<file path="src/rtl/net_router_output_unit_if.sv">
// Port bundle of one router output unit: three candidate input streams in,
// one output channel out.
interface net_router_output_unit_if #(
  parameter int p_msg_nbits = 44
);
  logic [p_msg_nbits-1:0] istream_msg [3];
  logic [2:0]             istream_val;
  logic [2:0]             istream_rdy;
  logic [p_msg_nbits-1:0] ostream_msg;
  logic                   ostream_val;
  logic                   ostream_rdy;

  // master: route units plus downstream channel; slave: the output unit
  modport master (
    output istream_msg, istream_val, ostream_rdy,
    input  istream_rdy, ostream_msg, ostream_val
  );
  modport slave (
    input  istream_msg, istream_val, ostream_rdy,
    output istream_rdy, ostream_msg, ostream_val
  );
endinterface

</file>
<file path="src/rtl/net_router_output_unit.sv">
// Router output unit: round-robin merge of three single-flit streams into a
// 2-entry FIFO that drives the outgoing channel.
module net_router_output_unit #(
  parameter int p_msg_nbits = 44
) (
  input logic                     clk,
  input logic                     reset,
  net_router_output_unit_if.slave ports
);

  logic [p_msg_nbits-1:0] entry [2];
  logic       head;
  logic       tail;
  logic [1:0] count;
  logic [1:0] prio;

  logic [1:0] prio_eff;
  logic [1:0] win;
  logic       found;
  logic       open;
  logic       enq;
  logic       deq;

  // NOTE: every combinational output gets a default before any branch, so no latch is inferred.
  always_comb begin
    prio_eff = (prio == 2'd3) ? 2'd0 : prio;
    win      = 2'd0;
    found    = 1'b0;
    for (int k = 0; k < 3; k++) begin
      logic [2:0] idx;
      idx = {1'b0, prio_eff} + 3'(k);
      if (idx >= 3'd3) idx = idx - 3'd3;
      if (!found && ports.istream_val[idx[1:0]]) begin
        found = 1'b1;
        win   = idx[1:0];
      end
    end
  end

  // Window depends only on occupancy, never on ostream_rdy.
  assign open = (count < 2'd2) && reset;
  assign enq  = open && found;
  assign deq  = ports.ostream_val && ports.ostream_rdy;

  always_comb begin
    ports.istream_rdy = 3'b000;
    if (enq) ports.istream_rdy[win] = 1'b1;
  end

  assign ports.ostream_val = (count != 2'd0);
  assign ports.ostream_msg = entry[head];

  // NOTE: sequential state uses non-blocking assignments so all registers update from pre-edge values.
  always_ff @(posedge clk) begin
    if (!reset) begin
      count <= 2'd0;
      head  <= 1'b0;
      tail  <= 1'b0;
      prio  <= 2'd0;
    end else begin
      if (enq) begin
        tail <= ~tail;
        prio <= (win == 2'd2) ? 2'd0 : win + 2'd1;
      end
      if (deq) head <= ~head;
      case ({enq, deq})
        2'b10:   count <= count + 2'd1;
        2'b01:   count <= count - 2'd1;
        default: count <= count;
      endcase
    end
  end

  // NOTE: FIFO storage is deliberately not reset; count alone decides what is valid.
  always_ff @(posedge clk) begin
    if (enq) entry[tail] <= ports.istream_msg[win];
  end

endmodule

</file>
<file path="src/flat_wrapper.sv">
// flat-port wrapper written by rule: the top's interface ports become plain ports
module net_router_output_unit_flat 
#(
  parameter int p_msg_nbits = 44
)
  (clk, reset, ports_istream_msg, ports_istream_val, ports_ostream_rdy, ports_istream_rdy, ports_ostream_msg, ports_ostream_val);
  net_router_output_unit_if #(.p_msg_nbits(p_msg_nbits)) ports_i ();
  input logic clk;
  input logic reset;
  input wire logic [$bits(ports_i.istream_msg)-1:0] ports_istream_msg;
  input wire logic [$bits(ports_i.istream_val)-1:0] ports_istream_val;
  input wire logic [$bits(ports_i.ostream_rdy)-1:0] ports_ostream_rdy;
  output wire logic [$bits(ports_i.istream_rdy)-1:0] ports_istream_rdy;
  output wire logic [$bits(ports_i.ostream_msg)-1:0] ports_ostream_msg;
  output wire logic [$bits(ports_i.ostream_val)-1:0] ports_ostream_val;
  assign ports_i.istream_msg = {>>{ports_istream_msg}};
  assign ports_i.istream_val = ports_istream_val;
  assign ports_i.ostream_rdy = ports_ostream_rdy;
  assign ports_istream_rdy = ports_i.istream_rdy;
  assign ports_ostream_msg = ports_i.ostream_msg;
  assign ports_ostream_val = ports_i.ostream_val;
  net_router_output_unit #(.p_msg_nbits(p_msg_nbits)) u_core (.clk(clk), .reset(reset), .ports(ports_i));
endmodule
</file>
<file path="config.mk">
export PLATFORM = asap7
export DESIGN_NAME = net_router_output_unit_flat
export DESIGN_NICKNAME = d
export VERILOG_FILES = /design/src/rtl/net_router_output_unit_if.sv /design/src/rtl/net_router_output_unit.sv /design/src/flat_wrapper.sv
export SDC_FILE = /design/constraint.sdc
export NUM_CORES = 1
export LEC_CHECK = 0
export BUFFER_PORTS_ARGS = -buffer_cell BUFx3_ASAP7_75t_R
export CAP_MARGIN = 10
export CORE_AREA = 1.5 1.5 14.7 14.9
export CORNER = BC
export CTS_BUF_LIST = BUFx8_ASAP7_75t_R
export DETAILED_ROUTE_END_ITERATION = 16
export DIE_AREA = 0 0 16.2 16.4
export PLACE_DENSITY = 0.75
export REMOVE_ABC_BUFFERS = 1
export SYNTH_ARGS = -nofsm -noshare
export SYNTH_HDL_FRONTEND = slang
export SYNTH_SLANG_ARGS = --single-unit
</file>
<file path="constraint.sdc">
# times in ps, capacitances in fF
create_clock -name clk -period 207 [get_ports clk]
set_input_delay 10.35 -clock clk [delete_from_list [all_inputs] [get_ports clk]]
set_output_delay 10.35 -clock clk [all_outputs]
set_load 1 [all_outputs]
</file>
-- Word level (Yosys, flattened, before mapping)
Memory sizes are Yosys's and may differ from the RTL's. A register that Yosys moved wholly into a read port is not among the register bits.
Cells that the tools add are included.
- flip-flop bits (word level): 6
- memory bits (writable): 88
- bits of input ports: 138
- output and inout port bits: 48
- logic and storage cells: 68
- memories kept: 1
- add/subtract/negate cells: 8
- $lt $le $gt $ge: 10
- eq/ne operators: 4
- multiplexer cells: 28
- bitwise operators: 3
- reduce and logical (&&, ||, !) cells: 10
- memories (memory ; depth ; width ; rd ports ; clocked after Yosys merged registers in ; wr ports ; line ; source):
    u_core.entry ; 2 ; 44 ; 1 ; 1 ; 1 ; net_router_output_unit.sv:11 ; logic [p_msg_nbits-1:0] entry [2];
- operators by type and width (kind ; number):
    $bmux W44 S2 ; 1
    $mux W44 ; 2
    $mux W2 ; 8
    $lt A2 B3 Y1 const B ; 4
    $mux W1 ; 11
    $bmux W1 S2 ; 3
    $eq A2 B2 Y1 const B ; 3
    $ge A3 B2 Y1 const B ; 2
    $logic_and A1 B1 Y1 ; 6
    $sub A2 B2 Y2 const B ; 3
    $add A2 B1 Y2 const B ; 2
    $pmux W2 S2 ; 1
    $reduce_bool A2 Y1 ; 2
    $add A2 B1 Y3 const B ; 1
    $add A2 B2 Y3 const B ; 1
    $ge A3 B3 Y1 const B ; 1
    $mux W3 ; 1
    $not A2 Y3 ; 1
    $demux W1 S2 ; 1
    $eq A2 B1 Y1 const B ; 1
    $ge A2 B1 Y1 const B ; 1
    $ge A2 B2 Y1 const B ; 1
    $logic_not A1 Y1 ; 2
    $lt A2 B2 Y1 const B ; 1
    2 further kinds ; 3

-- Longest topological paths before layout
Gate-level depths: netlist of the first run.
- word-level depth: 18
- mapped depth: 7
- mapped depth without buffers: 5

-- Worst setup path after synthesis of the first run
OpenSTA, ideal clock, no wires.
- path type: register to register
- start: reg u_core.prio[0]
- end: mem u_core.entry[0][42]
- setup time: 14.0 ps
- data arrival time: 160.6 ps
- setup slack: 32.4 ps
- cell stages (with the launch flop): 7
- path buffers: 1
- period minus slack after synthesis: 174.6 ps
- path through: DFFHQNx1 -> INVx2 -> AND3x1 -> OAI21x1 -> BUFx2 -> OA211x2 -> OAI22x1
- cells in the longest elaborated chain, start to end: 17
- elaborated cells on any way between the ends: 36
- classes of those cells: add/sub: 5; order compare: 3; eq/ne: 1; mux: 21; bitwise: 1; reduce/logical: 5
- RTL lines (what ; line ; source):
    from (decl) ; net_router_output_unit.sv:15 ; logic [1:0] prio;
    from (signal assigned) ; net_router_output_unit.sv:63 ; prio <= (win == 2'd2) ? 2'd0 : win + 2'd1;
    $eq A2 B2 Y1 ; net_router_output_unit.sv:26 ; prio_eff = (prio == 2'd3) ? 2'd0 : prio;
    $mux W2 (*) ; net_router_output_unit.sv:26 ;
    parallel branches: the longest is 15 deep, another holds $add A2 B1 Y3 ; - ;
    to (decl) ; net_router_output_unit.sv:11 ;
Mark *: on every way between the ends. The select of a mux whose other input is x is not followed.

-- Worst setup path in the final report of the first run
- start: reg u_core.prio[0]
- end: out ports_istream_rdy[0]
- cells in the longest elaborated chain, start to end: 18
- elaborated cells on any way between the ends: 36
- classes of those cells: add/sub: 5; order compare: 5; eq/ne: 1; mux: 19; reduce/logical: 6
- RTL lines (what ; line ; source):
    $eq A2 B2 Y1 ; net_router_output_unit.sv:26 ;
    $mux W2 (*) ; net_router_output_unit.sv:26 ;
    parallel branches: the longest is 15 deep, another holds $add A2 B1 Y3 ; - ;
    $mux W3 (*) ; net_router_output_unit.sv:47 ; if (enq) ports.istream_rdy[win] = 1'b1;
    to (decl) ; flat_wrapper.sv:13 ; output wire logic [$bits(ports_i.istream_rdy)-1:0] ports_istream_rdy;
Marks and branches as above.

==> impl_metrics.json, run 1 <==
{
  "worstSetupStartpointType": "register",
  "fin_crit_sh": 1.01,
  "setup_viol": 2,
  "outcome": "finished, violations left",
  "chipWidth_um": 16.2,
  "final-instance-count-excl-fill": 1083,
  "seq_area_um2": 27.7,
  "arrival_ps": 198,
  "synth.most_common_cell": "DFFHQNx1",
  "drc": 0,
  "numCtsBuffers": 9,
  "power.density_nw_per_um2": 27600,
  "synthTopCellsByCount": "DFFHQNx1, INVx1, NAND2x1",
  "m3RoutedLength_mm": 1.03,
  "multiInputGateArea_um2": 43.9,
  "wl_m2_um": 710,
  "worst_slew_pin_slew_ps": 86.3,
  "ios": 186,
  "timing.final.ws_setup_ps": -1.55,
  "finalNetCount": 1119,
  "ys_types": 26,
  "port_buffers": 185,
  "maxCapViolations": 0,
  "track_usage": 0.0930,
  "cp_cell_sequence": "INVx2, AND3x1, OAI21x1, BUFx24, AND4x2, BUFx3",
  "grt_pass1_wl_mm": 3.25,
  "place_hpwl_mm": 1.45,
  "root_buffer": "BUFx8",
  "wirelength_mm": 2.09,
  "grt_max_degree": 47,
  "path_buf_inv": 3,
  "worst_clock_skew_ps": 2.28,
  "cp_slowest_cell": "DFFHQNx1",
  "dr.first_iter.drc_count": 152,
  "cp.required_ps": 197,
  "ys.flop_type": "DFFHQNx1",
  "clkLatencyLatePin_ps": 41,
  "syn_area_um2": 82.3,
  "crit_fanout": 4,
  "synth_seq_cells": 95,
  "chipHeight_um": 16.4,
  "slew_headroom": 0.730,
  "syn_area_per_cell_um2": 0.131,
  "overflow": 0,
  "min_period_ps": 209,
  "dp.cells": 885,
  "gp_congestion": 0.547,
  "yosysWarnings": 1,
  "hold_class": "input pin to register",
  "drive_above_1_share": 0.525,
  "nFillCells": 837,
  "via_per_inst": 6.55,
  "max-vdd-ir-drop_v": 0.00678,
  "clock.fmax_mhz": 4790,
  "ys_seq_area_frac": 0.337,
  "yosys.area.top_type_share": 0.337,
  "stdcell_area_um2": 117,
  "dieArea_um2": 266,
  "grt_pass1_vias": 7007,
  "hold_viol": 0,
  "synth_area_leader_cell": "DFFHQNx1",
  "async_flop_share": 0,
  "wl_m4_um": 215,
  "dpl-instance-area_um2": 99.2,
  "cts_sinks": 95,
  "rsz0062_at_grt": "true",
  "path_clk_slew_ps": 13,
  "synthCells": 627,
  "routedWlPerCell_um": 1.93,
  "row_count": 49,
  "end_kind": "output pin",
  "synth.area.top_cells": "DFFHQNx1, OAI22x1, OAI21x1",
  "n_antenna_cell": 0,
  "dr.pass1.iters": 4,
  "p_leak_nw": 71.6,
  "initial_core_util": 0.472,
  "crit_family": "buffers and inverters",
  "drv_slew": 0,
  "ctsHtreeMaxLevel": 3,
  "critPathMaxStageDelay_ps": 45,
  "tritoncts": "done",
  "core_area_um2": 174,
  "crit_type": "register to output pin",
  "violations": "negative setup slack",
  "syn_to_final_growth_pct": 41.7,
  "clock_path_buffers": 2,
  "vias": 7099,
  "ant_nets": 0,
  "r2r_slack_ps": -0.1
}
==> worst reg2reg max path: stages, from the launching register on <==
cell      delay [ps]
DFFHQNx1          44
AO21x1            19
AO221x2           30
BUFx24            23
OA211x2           67
OAI22x1           12
==> layout make-up <==
class	instances	share of cell area
inverter	95	0.0358
sequential	95	0.238
clock buffer	12	0.0180
tap	98	0.0245
timing repair buffer	398	0.305
multi-input combinational	382	0.377
clock inverter	3	0.00175
==> where the power goes <==
| part | total, mW | internal [mW] | switching (mW) | leakage, nW |
|---|---|---|---|---|
| Clock | 0.504 | 0.268 | 0.236 | 1.96 |
| Combinational | 1.38 | 0.783 | 0.594 | 54.8 |
| Sequential | 1.34 | 1.13 | 0.206 | 14.8 |
| Total | 3.22 | 2.18 | 1.04 | 71.6 |
==> per-layer routing <==
layer | share of wire | global-route usage
M5 | 0.065 | 0.0396
M7 | 0 | 0
M3 | 0.49 | 0.197
M6 | 0 | 0
M4 | 0.10 | 0.0274
M2 | 0.34 | 0.188
==> kinds of logic after synthesis <==
| logic type | count (synthesis) | synth area share |
|---|---|---|
| buf+inv | 150 | 0.132 |
| xor+xnor | 3 | 0.00585 |
| compound gates | 271 | 0.408 |
| simple gates | 108 | 0.118 |
| flops | 95 | 0.337 |
==> timing repair <==
item / 4_1_cts / 5_1_grt
gates resized for setup: 0 / 9
hold buffers: 167 / 4
pin swaps: 1 / 15
gates cloned: 2 / 3
setup buffers: 6 / 5
setup endpoints to repair: 3 / 54
hold endpoints to repair: 93 / 5
==> placed cells by master (no fill, tap or decap), drive strengths merged <==
master	synthesis	routed
AND2	4	4
OR3	2	2
AO221	1	1
XNOR2	2	2
XOR2	1	1
OAI21	89	89
AND3	7	7
OAI22	89	89
NAND2	93	93
DFFHQN	95	95
OA211	45	45
OA21	44	44
INV	95	98
BUF	55	410
OR2	1	1
AOI21	1	1
AO21	2	2
AND4	1	1
==> registers in the layout, indices dropped and copies added (netlist names), named ones only <==
signal	count
u_core.tail	1
u_core.count	2
u_core.prio	2
u_core.head	1
u_core.entry	88
==> through the flow <==
stage	util	hold WS (ps)	setup TNS (ps)	total power [mW]	setup WS, ps
global route	0.669	0.506	-36.6	3.32	-8.62
CTS	0.659	0.0324	-0.526	3.21	-0.526
detailed placement	0.569	28.1	0	2.61	17.0
global placement	0.569	27.8	0	2.59	17.5
finish	0.669	1.36	-1.69	3.22	-1.55
floorplan	-	9.81	-26135	2.32	-246
==> final timing paths <==
kind                     startpoint  depth (start not counted)              endpoint
max                  u_core.prio[0]                          6  ports_istream_rdy[0]
min          ports_istream_msg[124]                          4   u_core.entry[1][36]
max reg2reg          u_core.prio[0]                          5   u_core.entry[1][33]
min reg2reg     u_core.entry[1][36]                          1   u_core.entry[1][36]
Power figures use the tool's default switching activity.
==> inputs of run 2 (changes only) <==
Settings changed: ABC_AREA from default to 1, CAP_MARGIN 10 to 20, CORE_AREA 1.5 1.5 14.7 14.9 to 1.5 1.5 15.2 15.4, DIE_AREA 0 0 16.2 16.4 to 0 0 16.7 16.9, PLACE_DENSITY 0.75 to 0.74, TNS_END_PERCENT from default to 5.
==> run 2 against run 1 <==
Net effect:
- the run still ends with negative setup slack unresolved
- area after synthesis rose by 7.5%
- global-route usage decreased by 0.74 points
- total power rose by 61%
- count of clock-buffer cells in the layout shrank 2
- non-clock buffer count fell by 37
- cell area is 3.2% higher
- critical path type unchanged
==> impl_metrics.json, run 2 <==
{
  "wl_m2_um": 760,
  "initial_core_util": 0.470,
  "chipWidth_um": 16.7,
  "clock_path_buffers": 2,
  "synth.area.top_cells": "DFFHQNx1, AOI21x1, NAND2x1",
  "synth_area_leader_cell": "DFFHQNx1",
  "syn_area_um2": 88.5,
  "chipHeight_um": 16.9,
  "p_leak_nw": 77.0,
  "track_usage": 0.0857,
  "finalNetCount": 1236,
  "syn_to_final_growth_pct": 36.0,
  "grt_pass1_vias": 6830,
  "place_hpwl_mm": 1.38,
  "hold_viol": 0,
  "crit_start": "u_core.prio[1]",
  "final_common_cell": "BUFx3",
  "violations": "negative setup slack",
  "tritoncts": "done",
  "synthTopCellsByCount": "AOI21x1, INVx1, DFFHQNx1",
  "ctsHtreeMaxLevel": 3,
  "end_kind": "output pin",
  "cp.required_ps": 197,
  "slew_headroom": 0.719,
  "ys.flop_type": "DFFHQNx1",
  "outcome": "finished, violations left",
  "ios": 186,
  "cts_sinks": 95,
  "drive_above_1_share": 0.483,
  "tns_ps": -2377,
  "m3RoutedLength_um": 916,
  "fin_crit_sh": 1.17,
  "port_buffers": 185,
  "layout_common_cells": "BUFx3, AOI21x1, INVx1",
  "r2r-start": "u_core.prio[1]",
  "worst_clock_skew_ps": 2.89,
  "routedWlPerCell_um": 1.64,
  "ant_nets": 0,
  "gp_congestion": 0.543,
  "async_flop_share": 0,
  "nFillCells": 992,
  "path_clk_slew_ps": 17,
  "maxCapViolations": 0,
  "crit_fanout": 4,
  "worstSetupStartpointType": "register",
  "dp.cells": 1042,
  "n_antenna_cell": 0,
  "rsz0062_at_grt": "true",
  "grt_max_degree": 46,
  "core_area_um2": 188,
  "top_register": "u_core.entry",
  "yosys.area.top_type_share": 0.313,
  "dr.pass1.iters": 3,
  "final-instance-count-excl-fill": 1204,
  "total_power_mw": 5.19,
  "overflow": 0,
  "arrival_ps": 233,
  "vias": 7023,
  "timing.final.ws_setup_ps": -35.9,
  "crit_type": "register to output pin",
  "clkLatencyLatePin_ps": 42,
  "setup_viol": 98,
  "power.density_nw_per_um2": 43200,
  "wirelength_mm": 1.98,
  "clock.fmax_mhz": 4120,
  "drc": 0,
  "finish.utilization": 0.639,
  "via_per_inst": 5.83,
  "synth_seq_cells": 95,
  "dr.first_iter.drc_count": 65,
  "grt_pass1_wl_mm": 3.19,
  "numCtsBuffers": 9,
  "largestRegisters": "u_core.entry x88, u_core.count x2, u_core.prio x2",
  "dieArea_um2": 282,
  "holdCritStartpoint": "ports_istream_msg[36]",
  "ys_types": 25,
  "wl_m4_um": 177,
  "row_count": 51,
  "max-vdd-ir-drop_v": 0.0129,
  "syn_area_per_cell_um2": 0.114,
  "synthCells": 774,
  "largest_reg_flops": 88,
  "root_buffer": "BUFx8",
  "ys_seq_area_frac": 0.313,
  "worst_slew_pin_slew_ps": 89.8,
  "min_period_ps": 243,
  "synth.most_common_cell": "AOI21x1",
  "drv_slew": 0,
  "yosysWarnings": 1,
  "hold_class": "input pin to register",
  "r2r_slack_ps": -31
}
[run 2: cell count changes in the layout (fill, tap and decap cells not counted), sizes merged, moves of 51 or more]
cell | before | now
NOR2 | 0 | 51
OAI21 | 89 | 5
AND2 | 4 | 92
OAI22 | 89 | 0
AOI21 | 1 | 179
INV | 98 | 154
[run 2: routing by layer]
layer | GRT usage | up-vias | part of all wire
M1 | - | 3019 | -
M2 | 0.185 | 3553 | 0.38
M3 | 0.168 | 342 | 0.46
M4 | 0.0301 | 109 | 0.090
M5 | 0.0346 | 0 | 0.061
M6 | 0 | 0 | 0
M7 | 0 | - | 0
[run 2: power by group]
part	internal, mW	total, mW	switching [mW]
clock network	0.233	0.486	0.253
registers	1.31	1.49	0.174
logic	1.52	3.22	1.69
total	3.07	5.19	2.12
[run 2: path summary, 6_finish.rpt]
kind / to / cells after the start
worst max-delay path: ports_istream_rdy[1] / 11
worst min-delay path: u_core.entry[0][36] / 5
worst max register to register: u_core.entry[0][15] / 13
worst min register to register: u_core.head / 2
[run 2: critical path, cell delays in order, from the launching register on]
cell and delay (ps):
DFFHQNx2 52, INVx2 14, NAND2x1 11, NOR2x1 10, NOR2x1 9, NAND2x1 12, NAND3x1 12, NAND3x2 15
BUFx6f 15, BUFx3 13, AND2x4 14, BUFx3 12
[run 2: layout make-up]
cell class | count | area (µm²) | area share
flip-flops and latches | 95 | 27.7 | 0.231
repair buffers | 361 | 31.1 | 0.259
inverters | 149 | 6.63 | 0.0552
well taps | 102 | 2.97 | 0.0247
multi-input cells | 482 | 49.6 | 0.413
clock buffers | 10 | 1.75 | 0.0145
clock inverters | 5 | 0.423 | 0.00352
[run 2: stage by stage]
stage,setup WS [ps],instance area (µm²),hold slack [ps]
global route,-46.7,120,4.14
floorplan,-128,83.6,9.10
detailed placement,-18.9,106,26.3
finish,-35.9,120,4.61
global placement,-17.0,106,26.3
CTS,-37.8,120,4.17
[run 2: logic make-up after synthesis]
kind of cell | share of synthesized area
AO/OA/AOI/OAI | 0.297
XOR/XNOR | 0.00379
buffers and inverters | 0.130
flip-flops | 0.313
AND/OR/NAND/NOR | 0.256
[run 2: timing repair]
item / in CTS / in global routing
cloned: 1 / 0
setup buffers: 8 / 1
endpoints found under the setup margin: 91 / 112
gates resized for setup: 16 / 4
hold endpoints to repair: 93 / 0
hold buffers: 137 / 0
pin swaps: 6 / 3
==> inputs of run 3 (changes only) <==
Settings changed: ABC_AREA 1 to default, CORE_AREA 1.5 1.5 15.2 15.4 to 1.5 1.5 14.7 14.9, DIE_AREA 0 0 16.7 16.9 to 0 0 16.2 16.4, PLACE_DENSITY 0.74 to 0.75.
Clock period 207 ps to 235 ps, I/O delays scaled along.
==> run 3 against run 2 <==
Net effect:
- the run now ends clean
- count of clock-buffer cells in the layout is 2 higher
- cell area down 6.3%
- sequential power down 21%
- wire length grew 0.20%
- critical path type is now register to register
==> impl_metrics.json, run 3 (synthesis results as in run 1) <==
{
  "dr.first_iter.drc_count": 120,
  "drive_above_1_share": 0.514,
  "fin_crit_sh": 0.977,
  "clkLatencyLatePin_ps": 42,
  "path_clk_slew_ps": 14,
  "dpl_worst_slack_ps": 39.1,
  "ant_nets": 0,
  "wirelength_mm": 1.98,
  "tns_ps": 0,
  "r2r_slack_ps": 5,
  "clock_path_buffers": 2,
  "final-instance-count-excl-fill": 1059,
  "chipHeight_um": 16.4,
  "dieArea_um2": 266,
  "grt_pass1_vias": 6944,
  "numCtsBuffers": 9,
  "clock.fmax_mhz": 4360,
  "place_hpwl_mm": 1.45,
  "final_common_cell": "BUFx3",
  "min_period_ps": 230,
  "n_antenna_cell": 0,
  "p_leak_nw": 66.6,
  "end_kind": "register",
  "cp_cell_sequence": "INVx2, AND3x1, OAI21x1, BUFx3, BUFx6f, OA211x2, OAI22x1, BUFx2",
  "initial_core_util": 0.472,
  "drv_slew": 0,
  "finalNetCount": 1094,
  "ctsHtreeMaxLevel": 3,
  "slew_headroom": 0.712,
  "port_buffers": 185,
  "worst_clock_skew_ps": 2.75,
  "maxCapViolations": 0,
  "cp.required_ps": 269,
  "worst_slew_pin_slew_ps": 92.2,
  "vias": 6879,
  "row_count": 49,
  "path_buf_inv": 4,
  "routedWlPerCell_um": 1.87,
  "via_per_inst": 6.50,
  "root_buffer": "BUFx8",
  "stdcell_area_um2": 113,
  "crit_type": "register to register",
  "setup_viol": 0,
  "arrival_ps": 264,
  "hold_class": "input pin to register",
  "dp.cells": 883,
  "top_register": "u_core.entry",
  "tritoncts": "done",
  "crit_fanout": 31,
  "largestRegisters": "u_core.entry x88, u_core.count x2, u_core.prio x2",
  "ios": 186,
  "outcome": "complete, no violations",
  "largest_reg_flops": 88,
  "timing.final.ws_setup_ps": 5.49,
  "critPathMaxStageDelay_ps": 44,
  "crit_family": "compound AO/OA/AOI/OAI gates",
  "grt_max_degree": 59,
  "hold_viol": 0,
  "core_area_um2": 174,
  "power.density_nw_per_um2": 25400,
  "overflow": 0,
  "worstSetupStartpointType": "register",
  "layout_common_cells": "BUFx3, BUFx2, DFFHQNx1",
  "track_usage": 0.0900,
  "nFillCells": 830,
  "syn_to_final_growth_pct": 37.0,
  "finish.utilization": 0.647,
  "dpl-instance-area_um2": 98.3,
  "chipWidth_um": 16.2,
  "grt_pass1_wl_mm": 3.19,
  "max-vdd-ir-drop_v": 0.00722,
  "cts_sinks": 95,
  "gp_congestion": 0.556,
  "drc": 0,
  "dr.pass1.iters": 4,
  "cp_slowest_cell": "OA211x2"
}
run 3: cell count changes in the layout (fill, tap and decap cells not counted), moves of 45 or more:
cell,before,now
OAI21x1,5,89
OA211x2,0,45
NOR2x1,49,0
AND2x2,90,3
INVx1,144,93
AOI21x1,179,1
OAI22x1,0,89
run 3: path summary, 6_finish.rpt:
check / start / to / depth (start not counted)
setup / recovery: u_core.prio[0] / u_core.entry[1][14] / 8
hold / removal: ports_istream_msg[91] / u_core.entry[0][3] / 4
setup reg to reg: u_core.prio[0] / u_core.entry[1][14] / 8
hold reg to reg: u_core.entry[1][20] / u_core.entry[1][20] / 1
run 3: power by group:
part	switching [mW]	leakage (nW)	internal (mW)
clock	0.221	2.07	0.240
sequential	0.182	14.8	0.998
combinational	0.527	49.7	0.693
run 3: area by class of cell:
cell class	instances	area (µm²)	area share
Clock inverter	4	0.335	0.00297
Inverter	95	4.18	0.0371
Tap cell	98	2.86	0.0253
Sequential cell	95	27.7	0.246
Timing Repair Buffer	373	31.6	0.281
Multi-Input combinational cell	382	43.9	0.389
Clock buffer	12	2.10	0.0186
run 3: repair_timing:
item / 4_1_cts / 5_1_grt
endpoints found under the setup margin: 2 / 2
setup buffers: 1 / 2
hold endpoints to repair: 93 / 3
hold buffers: 154 / 2
resized for setup: 0 / 1
gates cloned: 0 / 1
pin swaps: 1 / 1
run 3: per-layer routing:
layer / wire length [µm] / global-route usage
M2: 708 / 0.189
M3: 965 / 0.185
M4: 187 / 0.0282
M5: 117 / 0.0339
M6: 0 / 0
M7: 0 / 0
run 3: metrics by stage:
step / hold slack (ps) / power (mW)
6_report: 1.44 / 2.86
5_1_grt: 0.0584 / 2.96
4_1_cts: 0.0503 / 2.86
3_5_place_dp: 29.6 / 2.29
3_3_place_gp: 29.2 / 2.27
2_1_floorplan: 11.2 / 2.05
run 3: tightest hold or removal path, cell delays in order:
cell,delay [ps]
BUFx3,10
NAND2x1,7
OA211x2,19
OAI22x1,7
